--- config.mk ---
export PLATFORM = ihp-sg13g2
export DESIGN_NAME = alu_share_ctrl
export DESIGN_NICKNAME = d
export VERILOG_FILES = /design/src/rtl/alu_share_ctrl.sv
export SDC_FILE = /design/constraint.sdc
export NUM_CORES = 1
export LEC_CHECK = 0
export ABC_AREA = 1
export BUFFER_PORTS_ARGS = -buffer_cell sg13g2_buf_2
export CORE_MARGIN = 24
export CORE_UTILIZATION = 49
export DETAILED_ROUTE_END_ITERATION = 16
export PLACE_DENSITY_LB_ADDON = 0.15
export SYNTH_ARGS = -nofsm -noshare
export SYNTH_HDL_FRONTEND = slang
export SYNTH_SLANG_ARGS = --single-unit
--- constraint.sdc ---
create_clock -name clk -period 1.1 [get_ports clk]
set_input_delay 0.22 -clock clk [delete_from_list [all_inputs] [get_ports clk]]
set_output_delay 0.22 -clock clk [all_outputs]
set_load 0.01 [all_outputs]
--- src/rtl/alu_share_ctrl.sv ---
// rtl/alu_share_ctrl.sv - round-robin sharing of one combinational ALU between two requesters
//
// Ports:
//   clk, rst_n                  clock (rising edge), synchronous active-low reset
//   req_valid[1:0] / req_ready  per-requester request handshake (ready asserted combinationally in IDLE)
//   reqN_op / reqN_a / reqN_b   requester N opcode {mode,opsel} and operands
//   rsp_valid / rsp_ready       response handshake
//   rsp_id / rsp_result         issuing requester and captured ALU result
//   rsp_flags / rsp_err         captured {c,z,o,s} flags, illegal-opcode indication
//   alu_op1/op2/opsel/mode      registered operands and opcode driven to the ALU
//   alu_result, alu_c/z/o/s     combinational ALU outputs
//   busy                        controller is not idle

module alu_share_ctrl #(
    parameter int DWIDTH = 32
) (
    input  logic              clk,
    input  logic              rst_n,
    input  logic [1:0]        req_valid,
    output logic [1:0]        req_ready,
    input  logic [3:0]        req0_op,
    input  logic [DWIDTH-1:0] req0_a,
    input  logic [DWIDTH-1:0] req0_b,
    input  logic [3:0]        req1_op,
    input  logic [DWIDTH-1:0] req1_a,
    input  logic [DWIDTH-1:0] req1_b,
    output logic              rsp_valid,
    input  logic              rsp_ready,
    output logic              rsp_id,
    output logic [DWIDTH-1:0] rsp_result,
    output logic [3:0]        rsp_flags,
    output logic              rsp_err,
    output logic [DWIDTH-1:0] alu_op1,
    output logic [DWIDTH-1:0] alu_op2,
    output logic [2:0]        alu_opsel,
    output logic              alu_mode,
    input  logic [DWIDTH-1:0] alu_result,
    input  logic              alu_c,
    input  logic              alu_z,
    input  logic              alu_o,
    input  logic              alu_s,
    output logic              busy
);

    typedef enum logic [1:0] {
        IDLE = 2'd0,
        EXEC = 2'd1,
        RESP = 2'd2
    } state_t;

    state_t            state_q;
    logic              last_grant_q;
    logic              id_q;
    logic              err_q;
    logic [DWIDTH-1:0] alu_op1_q;
    logic [DWIDTH-1:0] alu_op2_q;
    logic [2:0]        alu_opsel_q;
    logic              alu_mode_q;
    logic              rsp_valid_q;
    logic              rsp_id_q;
    logic [DWIDTH-1:0] rsp_result_q;
    logic [3:0]        rsp_flags_q;
    logic              rsp_err_q;

    logic              accept_d;
    logic              grant_d;
    logic [3:0]        op_d;
    logic [DWIDTH-1:0] a_d;
    logic [DWIDTH-1:0] b_d;
    logic              illegal_d;

    // Grant selection: a lone requester wins; on a tie the one not served last wins.
    always_comb begin
        accept_d  = rst_n && (state_q == IDLE) && (req_valid != 2'b00);
        grant_d   = (req_valid == 2'b11) ? ~last_grant_q : req_valid[1];
        op_d      = grant_d ? req1_op : req0_op;
        a_d       = grant_d ? req1_a  : req0_a;
        b_d       = grant_d ? req1_b  : req0_b;
        illegal_d = (op_d == 4'h7) || (op_d == 4'hC) || (op_d == 4'hE) || (op_d == 4'hF);
        req_ready = 2'b00;
        if (accept_d) begin
            req_ready = grant_d ? 2'b10 : 2'b01;
        end
    end

    always_ff @(posedge clk) begin
        if (!rst_n) begin
            state_q      <= IDLE;
            last_grant_q <= 1'b1;
            id_q         <= 1'b0;
            err_q        <= 1'b0;
            alu_op1_q    <= '0;
            alu_op2_q    <= '0;
            alu_opsel_q  <= 3'd0;
            alu_mode_q   <= 1'b0;
            rsp_valid_q  <= 1'b0;
            rsp_id_q     <= 1'b0;
            rsp_result_q <= '0;
            rsp_flags_q  <= 4'd0;
            rsp_err_q    <= 1'b0;
        end else begin
            case (state_q)
                IDLE: begin
                    if (accept_d) begin
                        alu_op1_q    <= a_d;
                        alu_op2_q    <= b_d;
                        alu_opsel_q  <= op_d[2:0];
                        alu_mode_q   <= op_d[3];
                        id_q         <= grant_d;
                        err_q        <= illegal_d;
                        last_grant_q <= grant_d;
                        state_q      <= EXEC;
                    end
                end
                EXEC: begin
                    // The ALU has had a full cycle on the registered operands; capture it.
                    rsp_valid_q  <= 1'b1;
                    rsp_id_q     <= id_q;
                    rsp_err_q    <= err_q;
                    rsp_result_q <= err_q ? '0 : alu_result;
                    rsp_flags_q  <= err_q ? 4'd0 : {alu_c, alu_z, alu_o, alu_s};
                    state_q      <= RESP;
                end
                RESP: begin
                    if (rsp_ready) begin
                        rsp_valid_q <= 1'b0;
                        state_q     <= IDLE;
                    end
                end
                default: begin
                    state_q <= IDLE;
                end
            endcase
        end
    end

    assign alu_op1    = alu_op1_q;
    assign alu_op2    = alu_op2_q;
    assign alu_opsel  = alu_opsel_q;
    assign alu_mode   = alu_mode_q;
    assign rsp_valid  = rsp_valid_q;
    assign rsp_id     = rsp_id_q;
    assign rsp_result = rsp_result_q;
    assign rsp_flags  = rsp_flags_q;
    assign rsp_err    = rsp_err_q;
    assign busy       = (state_q != IDLE);

endmodule

Yosys cells after proc, flatten, opt, wreduce, memory -nomap -nowiden --
Cells that the tools add are included.
Word-level totals: word-level logic and storage cells 48, register bits after elaboration 112
Operators by class: reduce and logical (&&, ||, !) cells 12, mux-type cells 13, equal/unequal tests 9, bitwise logic cells 1
Operators by type and width (number):
- two-way mux 32 bit | 3
- == test 4 bit, second input constant | 3
- two-way mux 2 bit | 4
- two-way mux 4 bit | 2
- case mux 2 bit (3 select lines) | 1
- AND reduction 2 bit | 3
- nonzero test 2 bit | 3
- == test 2 bit, second input constant | 2
- == test 4 x 3 -> 1 bit, second input constant | 1
- != test 2 bit, second input constant | 2
- logical OR 1 bit | 3
- == test 2 x 1 -> 1 bit, second input constant | 1
- logical AND 1 bit | 2
- logical NOT 2 bit | 1
- two-way mux 1 bit | 2
- case mux 1 bit (2 select lines) | 1
- NOT 1 bit | 1

Depth between registers and ports, before layout --
Gate-level depths: netlist of the first run.
depth in word-level cells 7, mapped depth 9, mapped depth without buffers 8

Least setup slack after synthesis of the first run --
OpenSTA, ideal clock, no wires.
path kind input to output, start input port rst_n, end output port req_ready[0], path buffers 3, stages 6, required time 0.880 ns, path slack 0.122 ns, data arrival time 0.758 ns, cell sequence buf_8 -> inv_8 -> or3_1 -> buf_8 -> buf_16 -> nor2_1
On the way: longest elaborated chain between the ends 3
Ends and longest elaborated chain:
- start, declared | line 18 | input logic rst_n,
- logical AND 1 bit (2 in series) | line 74 | accept_d = rst_n && (state_q == IDLE) && (req_valid != 2'b00);
- two-way mux 2 bit | line 81 | if (accept_d) begin
- end, declared | line 20 | output logic [1:0] req_ready,
No other way between the ends.

Final worst setup path of the first run --
start register state_q[1], end output port req_ready[0]
On the way: longest elaborated chain between the ends 4
Ends and longest elaborated chain:
- start, declared | line 51 | state_t state_q;
- start signal, assigned | line 88 | state_q <= IDLE;
- start signal, assigned | line 112 | state_q <= EXEC;
- start signal, assigned | line 122 | state_q <= RESP;
- logical NOT 2 bit | line 74
- logical AND 1 bit (2 in series) | line 74
- two-way mux 2 bit | line 81
No other way between the ends.

==> results.cfg, run 1 <==
[status]
outcome = finished with violations
violations = fanout limit, setup timing

[grt]
grt_overflow_total = 0
grt_pass1_wl_um = 41200
grt_pass1_vias = 5819
track_usage_pct = 9.54
grt_max_degree = 17
antenna_found_initial = 0

[layout]
n_antenna_cell = 0
nets = 1269
post-route-util_pct = 72.0
syn_to_final_growth_pct = 43.1
instances_no_fill = 1090
drive_above_1_share_pct = 37.8

[drt]
vias = 5394
viasPerCell = 4.95
drt_wl_total_um = 27900
drt_iter0_drc = 297
drtPass1Iterations = 4
metal4RoutedLength_um = 737
post-route-drc-count = 0
wire_per_inst_um = 25.6
drt-metal2-wl_um = 15300
ant_nets = 0
metal3_length_um = 11900

[synthesis]
yosys_warnings = 1
yosysUniqueCellTypes = 27
synth_area_per_cell_um2 = 17.3
synth_top_flop_cell = dfrbpq_1
synth_area_leader_cell = dfrbpq_1
synth.most_common_cell = nor2b_1
synth_common_cells = nor2b_1, dfrbpq_1, nand2_1, o21ai_1, a21oi_1
synth-compound-area-share_pct = 16.5
seq_area_frac_synth_pct = 51.5
syn-cell-area_mm2 = 0.0106
synth-seq-cells = 112
synth_comb_area_leader = simple AND/OR/NAND/NOR gates
synth_xor_area_share_pct = 0
synth_top_area_share_pct = 51.5
synth-simple-area-share_pct = 21.4
synth_area_leaders = dfrbpq_1, nor2b_1, nand2_1, o21ai_1, buf_8
synth_cells = 617
yosys-mux-area-fraction_pct = 0

[setup_path]
cpPeakStageDelay_ns = 0.18
path_cells = inv_2 > nand2_2 > or3_1 > buf_8 > nor2_2 > buf_8
r2r_setup_slack_ns = -0.02
crit_buf_inv = 3
critPathLaunchType = flip-flop
cp_max_fo = 3
endpoint_kind = output pin
slowest_stage = dfrbpq_2
crit_arrival_ns = 1.00
reg2reg_from = state_q[1]
path_class = reg2out
path_depth = 6
worst_ep_required_time_ns = 0.88
reg2reg_to = alu_op2[7]
reg2regPathDepth = 10
critPathTopFamily = simple AND/OR/NAND/NOR gates
crit_top_cell = buf_8

[floorplan]
start_util_pct = 50.3
boundaryPins = 287
nWellTaps = 0
fp.dieArea_mm2 = 0.0382
die_h_um = 195
core_area_mm2 = 0.0212
rows = 38
die_w_um = 195

[sta]
setup_slack_ns = -0.117
report.final.slew_viol_count = 0
slew_headroom_pct = 92.9
min_period_ns = 1.22
hold_viol = 0
worst_pin_slew_ns = 0.179
timing.fmax_mhz = 822
period_share_pct = 111
drv_fanout = 1
fin_skew_ns = 0.00390
rsz0062_at_grt = true
setup_viol = 9

[cts]
clk_latency_ns = 0.29
cts.clk_slew.worst_paths_ns = 0.03
cts-hold-fix-buffers = 0
cts_sinks = 112
numCtsBuffers = 17
cts_tree = done
root_buffer = buf_8
h-tree-depth = 4
clock_path_buffers = 2

[pwr]
leakage_nw = 488
peakVddDrop_v = 0.0160
power_mw = 10.8
power_density_mw_per_mm2 = 709

[placement]
dp_cells = 1061
hpwl_um = 23500
place.gp.congestion = 0.599
port_buffers = 286

[min_path]
holdPathEnd = rsp_valid
hp-start = rsp_ready
whs_path_depth = 2
hold_class = in2reg

[job]
drv_cap = 0
[where the power goes]
group / internal, mW / switching [mW]
logic: 0.806 / 0.738
registers: 5.86 / 0.0853
clock network: 2.18 / 1.13
total: 8.84 / 1.95
[sequential cells by signal (all words and copies together), names as in the netlist, 2 cells and up]
signal      count
state_q         2
rsp_result     32
rsp_flags       4
alu_op2        32
alu_opsel       3
alu_op1        32
[layout make-up]
class	instances	area, um^2
clock buffers	17	749
fillers	1025	5940
inverters	9	102
multi-input cells	444	4060
flip-flops and latches	112	5490
tie cells	112	813
repair buffers	396	4020
[worst register-to-register path: cells and delay by family (launching register included)]
family          cells  stage delay [ns]
compound gates      2             0.16
simple gates        2             0.22
flops               1             0.18
buf+inv             6             0.43
[placed cells by master, fill, tap and decap left out, types with 4 or more instances in the layout]
cell        n
buf_2     312
nor2b_1   117
tiehi     112
dfrbpq_1  110
nand2_1    83
o21ai_1    66
buf_1      50
a21oi_1    48
nor2_1     41
a22oi_1    36
buf_8      24
a21oi_2    22
buf_16     20
nor2b_2    11
nand3_1     7
buf_4       7
nor2_2      4
[what timing repair did]
item                                    in CTS  in global routing
endpoints found under the setup margin      11                 78
resized for setup                           28                 16
setup buffers                               18                  5
pin swaps                                    5                  3
[cells by family (layout without fill, tap and decap cells)]
kind of cell,Yosys count,count (layout)
flip-flops,112,112
buffers and inverters,60,422
AO/OA/AOI/OAI,173,173
other,1,112
AND/OR/NAND/NOR,271,271
[metrics by stage]
step           setup slack (ns)  hold slack [ns]  instance area [um^2]  setup TNS (ns)
4_1_cts                  -0.135           0.0722                 15200           -2.13
5_1_grt                  -0.183           0.0730                 15200           -2.87
3_3_place_gp            -0.0339            0.272                 14100          -0.363
6_report                 -0.117           0.0865                 15200          -0.273
2_1_floorplan             0.122            0.266                 11500               0
3_5_place_dp             -0.117            0.286                 14100           -3.55
[worst max-delay path by stage]
stage,startpoint,to,slack [ns]
after floorplan,rst_n,req_ready[0],0.12
after global placement,req_valid[0],alu_op2[6],-0.03
after detailed placement,req_valid[0],alu_op2[3],-0.12
after CTS,state_q[1],req_ready[0],-0.14
after global routing,state_q[1],req_ready[0],-0.18
final,state_q[1],req_ready[0],-0.12
[routing by layer]
metal	vias up	part of all wire, %	global-route usage [%]
Metal4	2	2.6	0.103
Metal5	-	0.021	0
Metal1	2970	-	-
Metal2	2335	55	24.1
Metal3	87	43	15.0
No activity file was read; power rests on OpenSTA's default activity.
==> run 2, diff against run 1 <==
--- a/config.mk
+++ b/config.mk
@@ -7,6 +7,7 @@
 export LEC_CHECK = 0
 export ABC_AREA = 1
 export BUFFER_PORTS_ARGS = -buffer_cell sg13g2_buf_2
+export CORE_ASPECT_RATIO = 0.5
 export CORE_MARGIN = 24
 export CORE_UTILIZATION = 49
 export DETAILED_ROUTE_END_ITERATION = 16
==> constraint.sdc (replaced) <==
create_clock -name clk -period 1.1 [get_ports clk]
set_input_delay 0.22 -clock clk [delete_from_list [all_inputs] [get_ports clk]]
set_output_delay 0.22 -clock clk [all_outputs]
set_load 0.02 [all_outputs]
==> run 2 against run 1 <==
The run still ends with fanout limit, setup timing unresolved. Cell area increased by 0.87%. First-iteration DRC count grew 22%. Critical path depth stayed put. Utilization rose by 3.1 points. Die area is 2.3% higher. Sequential power barely moved. Sequential share of layout area is 0.32 points lower. Largest power group unchanged. Highest routed layer is now Metal4.
==> results.cfg, run 2 (same netlist as run 1, synthesis figures left out) <==
[status]
outcome = finished with violations
violations = fanout limit, setup timing

[drt]
metal3_length_um = 10700
drt-metal2-wl_um = 17800
drt_iter0_drc = 363
ant_nets = 0
vias = 5589
drtPass1Iterations = 4
metal4RoutedLength_um = 771
post-route-drc-count = 0
wire_per_inst_um = 26.8
drt_wl_total_um = 29300
viasPerCell = 5.11

[layout]
syn_to_final_growth_pct = 44.3
post-route-util_pct = 75.0
nets = 1272
final_common_cell = buf_2
fillers = 915
n_antenna_cell = 0
layout_common_cells = buf_2, nor2b_1, tiehi
drive_above_1_share_pct = 37.1

[pwr]
internal-power_mw = 8.87
p_switching_mw = 2.08
combPwrFrac_pct = 15.5
power_density_mw_per_mm2 = 713
switching_share_pct = 19.0
pwr-share-clk_pct = 30.2
pwr-share-seq_pct = 54.3
peakVddDrop_v = 0.0164
leakage_nw = 446

[sta]
drv_fanout = 1
worst_pin_slew_ns = 0.208
report.final.slew_viol_count = 0
period_share_pct = 110
setup_slack_ns = -0.110
timing.fmax_mhz = 826
hold_viol = 0
fin_skew_ns = 0.00772
slew_headroom_pct = 91.7
setup_tns_ns = -2.30
min_period_ns = 1.21
setup_viol = 46
rsz0062_at_grt = true

[setup_path]
cp_max_fo = 4
crit_arrival_ns = 0.99
worst_ep_required_time_ns = 0.88
path_class = reg2out
critPathLaunchType = flip-flop
endpoint_kind = output pin

[cts]
cts_tree = done
clk_latency_ns = 0.30
cts.clk_slew.worst_paths_ns = 0.03
root_buffer = buf_8
cts_sinks = 112
h-tree-depth = 4
numCtsBuffers = 17
clock_path_buffers = 2

[floorplan]
rows = 26
die_h_um = 152
fp.dieArea_mm2 = 0.0390
nWellTaps = 0
core_area_mm2 = 0.0205
boundaryPins = 287
start_util_pct = 52.0
die_w_um = 256

[job]
drv_cap = 0

[placement]
hpwl_um = 24600
place.gp.congestion = 0.583
port_buffers = 286
place_ws_ns = -0.0364

[grt]
antenna_found_initial = 0
track_usage_pct = 9.71
grt_max_degree = 17
grt_pass1_wl_um = 42800
grt_overflow_total = 0
grt_pass1_vias = 5762

[min_path]
hold_class = in2reg
## run 2: cell types whose count changed in the layout (fill, tap and decap cells not counted)
cell,before,now
nand2_1,83,80
a21oi_2,22,23
nor3_1,1,2
nor3_2,1,0
dfrbpq_1,110,111
buf_1,50,61
buf_4,7,2
buf_2,312,305
buf_16,20,24
dfrbpq_2,2,1
a21oi_1,48,47
nand2_2,3,6
## run 2: critical path: stages (launching register included)
cell	delay, ns
dfrbpq_1	0.18
inv_2	0.04
nand2_2	0.06
or3_1	0.16
buf_8	0.09
nor2_2	0.07
buf_8	0.09
## run 2: power groups by stage
stage | sequential [mW] | combinational (mW) | clock, mW
5_1_grt | 5.96 | 1.84 | 3.53
4_1_cts | 5.95 | 1.63 | 3.38
3_3_place_gp | 5.99 | 1.57 | 0
3_5_place_dp | 6.00 | 1.60 | 0
2_1_floorplan | 6.12 | 0.836 | 0
6_report | 5.95 | 1.69 | 3.31
## run 2: path summary, 6_finish.rpt
kind           startpoint      endpoint  slack, ns  cells past startpoint
max            state_q[0]  req_ready[0]      -0.11                      6
min             rsp_ready     rsp_valid       0.09                      2
max reg2reg    state_q[0]   alu_op2[27]      -0.08                     11
min reg2reg  alu_opsel[0]  alu_opsel[0]       0.29                      2
## run 2: area by class of cell
type / instances / area (um^2) / area share (%)
multi-input combinational: 444 / 4070 / 26.5
clock buffer: 17 / 749 / 4.88
sequential: 112 / 5490 / 35.7
timing repair buffer: 399 / 4140 / 27.0
tie: 112 / 813 / 5.29
inverter: 9 / 102 / 0.661
## run 2: timing repair
item	CTS	global route
gates resized for setup	6	24
endpoints found under the setup margin	2	88
pin swaps	3	9
setup buffers	10	8
hold buffers	0	0
## run 2: layer usage
metal | up-vias | part of all wire, % | track usage (%)
Metal5 | - | 0 | 0
Metal4 | 0 | 2.6 | 0
Metal3 | 134 | 36 | 13.1
Metal2 | 2469 | 61 | 27.3
Metal1 | 2986 | - | -
## run 2: per-stage QoR
step / cells / hold WS (ns) / area [um^2] / power (mW)
final: 1093 / 0.0925 / 15400 / 11.0
after global routing: 1093 / 0.0614 / 15400 / 11.3
after CTS: 1085 / 0.0576 / 15100 / 10.9
after detailed placement: 1058 / 0.285 / 14300 / 7.59
after global placement: 1058 / 0.283 / 14300 / 7.56
after floorplan: 728 / 0.266 / 11500 / 6.96
==> run 3, diff against run 2 <==
--- a/config.mk
+++ b/config.mk
@@ -11,6 +11,7 @@
 export CORE_MARGIN = 24
 export CORE_UTILIZATION = 49
 export DETAILED_ROUTE_END_ITERATION = 16
+export MAX_ROUTING_LAYER = Metal4
 export PLACE_DENSITY_LB_ADDON = 0.15
 export SYNTH_ARGS = -nofsm -noshare
 export SYNTH_HDL_FRONTEND = slang
==> run 3 against run 2 <==
Cell count unchanged. The flow still finishes with violations (fanout limit, setup timing). Cell area about the same. Via count decreased by 0.16%. Critical endpoint unchanged. Clock-buffer cell count unchanged. Largest power group unchanged. Critical path depth unchanged. Non-clock buffer count unchanged. Global-route usage increased by 3.7 points. Die area unchanged. Fmax decreased by 0.39%. Critical path type unchanged. First-iteration DRC count decreased by 14%.
==> results.cfg, run 3 (same netlist as run 1, synthesis figures left out) <==
[status]
outcome = finished with violations
violations = fanout limit, setup timing

[layout]
nets = 1272
n_antenna_cell = 0
drive_above_1_share_pct = 37.2
instances_no_fill = 1093
syn_to_final_growth_pct = 44.3
final_common_cell = buf_2
final_area_mm2 = 0.0154
layout_common_cells = buf_2, nor2b_1, tiehi

[grt]
grt.metal2_usage_pct = 27.3
grt_pass1_wl_um = 42900
use_metal3_pct = 13.0
grt_max_degree = 17
grt_overflow_total = 0
track_usage_pct = 13.4
grt_use_metal4_pct = 0
grt.busiest_layer = Metal2
antenna_found_initial = 0
grt_pass1_vias = 5796

[placement]
port_buffers = 286
post_dp_cell_area_mm2 = 0.0143
dp_cells = 1058
place_ws_ns = -0.0364
place.gp.congestion = 0.729
hpwl_um = 24600

[sta]
timing.fmax_mhz = 823
rsz0062_at_grt = true
period_share_pct = 110
fin_skew_ns = 0.00503
drv_fanout = 1
hold_viol = 0
min_period_ns = 1.21
slew_headroom_pct = 91.4
whs_ns = 0.0952
setup_slack_ns = -0.115
setup_viol = 46
report.final.slew_viol_count = 0
worst_pin_slew_ns = 0.216

[setup_path]
cp_max_fo = 4
cpPeakStageDelay_ns = 0.18
r2r_setup_slack_ns = -0.09
crit_arrival_ns = 0.99
crit_top_cell = buf_8
slowest_stage = dfrbpq_1
endpoint_kind = output pin
reg2regPathDepth = 11
path_class = reg2out
reg2reg_to = alu_op2[27]
path_cells = inv_2 > nand2_2 > or3_1 > buf_8 > nor2_2 > buf_8
worst_ep_required_time_ns = 0.88
critPathLaunchType = flip-flop
reg2reg_from = state_q[0]

[min_path]
hp-start = rsp_ready
whs_path_depth = 2
hold_class = in2reg
holdPathEnd = rsp_valid

[cts]
cts_tree = done
h-tree-depth = 4
cts-hold-fix-buffers = 0
clk_latency_ns = 0.29
cts_sinks = 112
cts.clk_slew.worst_paths_ns = 0.03
numCtsBuffers = 17
root_buffer = buf_8
clock_path_buffers = 2

[drt]
drt_wl_total_um = 29300
viasPerCell = 5.11
drtPass1Iterations = 5
post-route-drc-count = 0
wire_per_inst_um = 26.8
vias = 5580
ant_nets = 0
drt_iter0_drc = 313

[floorplan]
core_area_mm2 = 0.0205
die_w_um = 256
boundaryPins = 287
die_h_um = 152
rows = 26
fp.dieArea_mm2 = 0.0390
start_util_pct = 52.0
nWellTaps = 0

[job]
drv_cap = 0

[pwr]
power_density_mw_per_mm2 = 712
power_mw = 10.9
leakage_nw = 446
peakVddDrop_v = 0.0163
## run 3: cell count changes in the layout (fill, tap and decap cells not counted)
cell   change
buf_2      +1
buf_1      -1
## run 3: final cells by class
class / count / area, um^2
multi-input combinational: 444 / 4070
tie: 112 / 813
timing repair buffer: 399 / 4150
clock buffer: 17 / 749
inverter: 9 / 102
sequential: 112 / 5490
fill: 914 / 5110
## run 3: worst max-delay path: cells and delay by family (launching register included)
family | cells | cell delay, ns
and+or+nand+nor | 3 | 0.30
buffers and inverters | 3 | 0.22
DFF | 1 | 0.18
## run 3: where the power goes
group	internal [mW]	switching (mW)	total, mW
clock network	2.18	1.13	3.30
registers	5.86	0.0902	5.95
logic	0.838	0.857	1.70
## run 3: how the worst max path moves through the flow
stage                       startpoint      endpoint  slack [ns]
after CTS                   state_q[1]  req_ready[0]       -0.18
after global routing        state_q[0]  req_ready[0]       -0.20
after global placement    req_valid[0]   alu_op1[29]     -0.0009
final                       state_q[0]  req_ready[0]       -0.11
after floorplan                  rst_n  req_ready[0]        0.06
after detailed placement  req_valid[1]   alu_op1[30]       -0.04
## run 3: layer usage
layer   vias to the layer above  wire [um]
Metal5                        -          0
Metal1                     2978          -
Metal3                      142      10700
Metal4                        0        787
Metal2                     2460      17800
## run 3: per-stage QoR
step                      setup TNS, ns  util, %
after floorplan                       0        -
after global placement        -0.000925     69.7
after detailed placement         -0.237     69.7
after CTS                         -4.83     73.9
after global routing              -7.07     75.0
final                             -2.45     75.0
## run 3: repair_timing
| action | in CTS | in global routing |
|---|---|---|
| setup endpoints to repair | 2 | 89 |
| gates resized for setup | 6 | 25 |
| setup buffers | 10 | 8 |
| pin swaps | 3 | 8 |
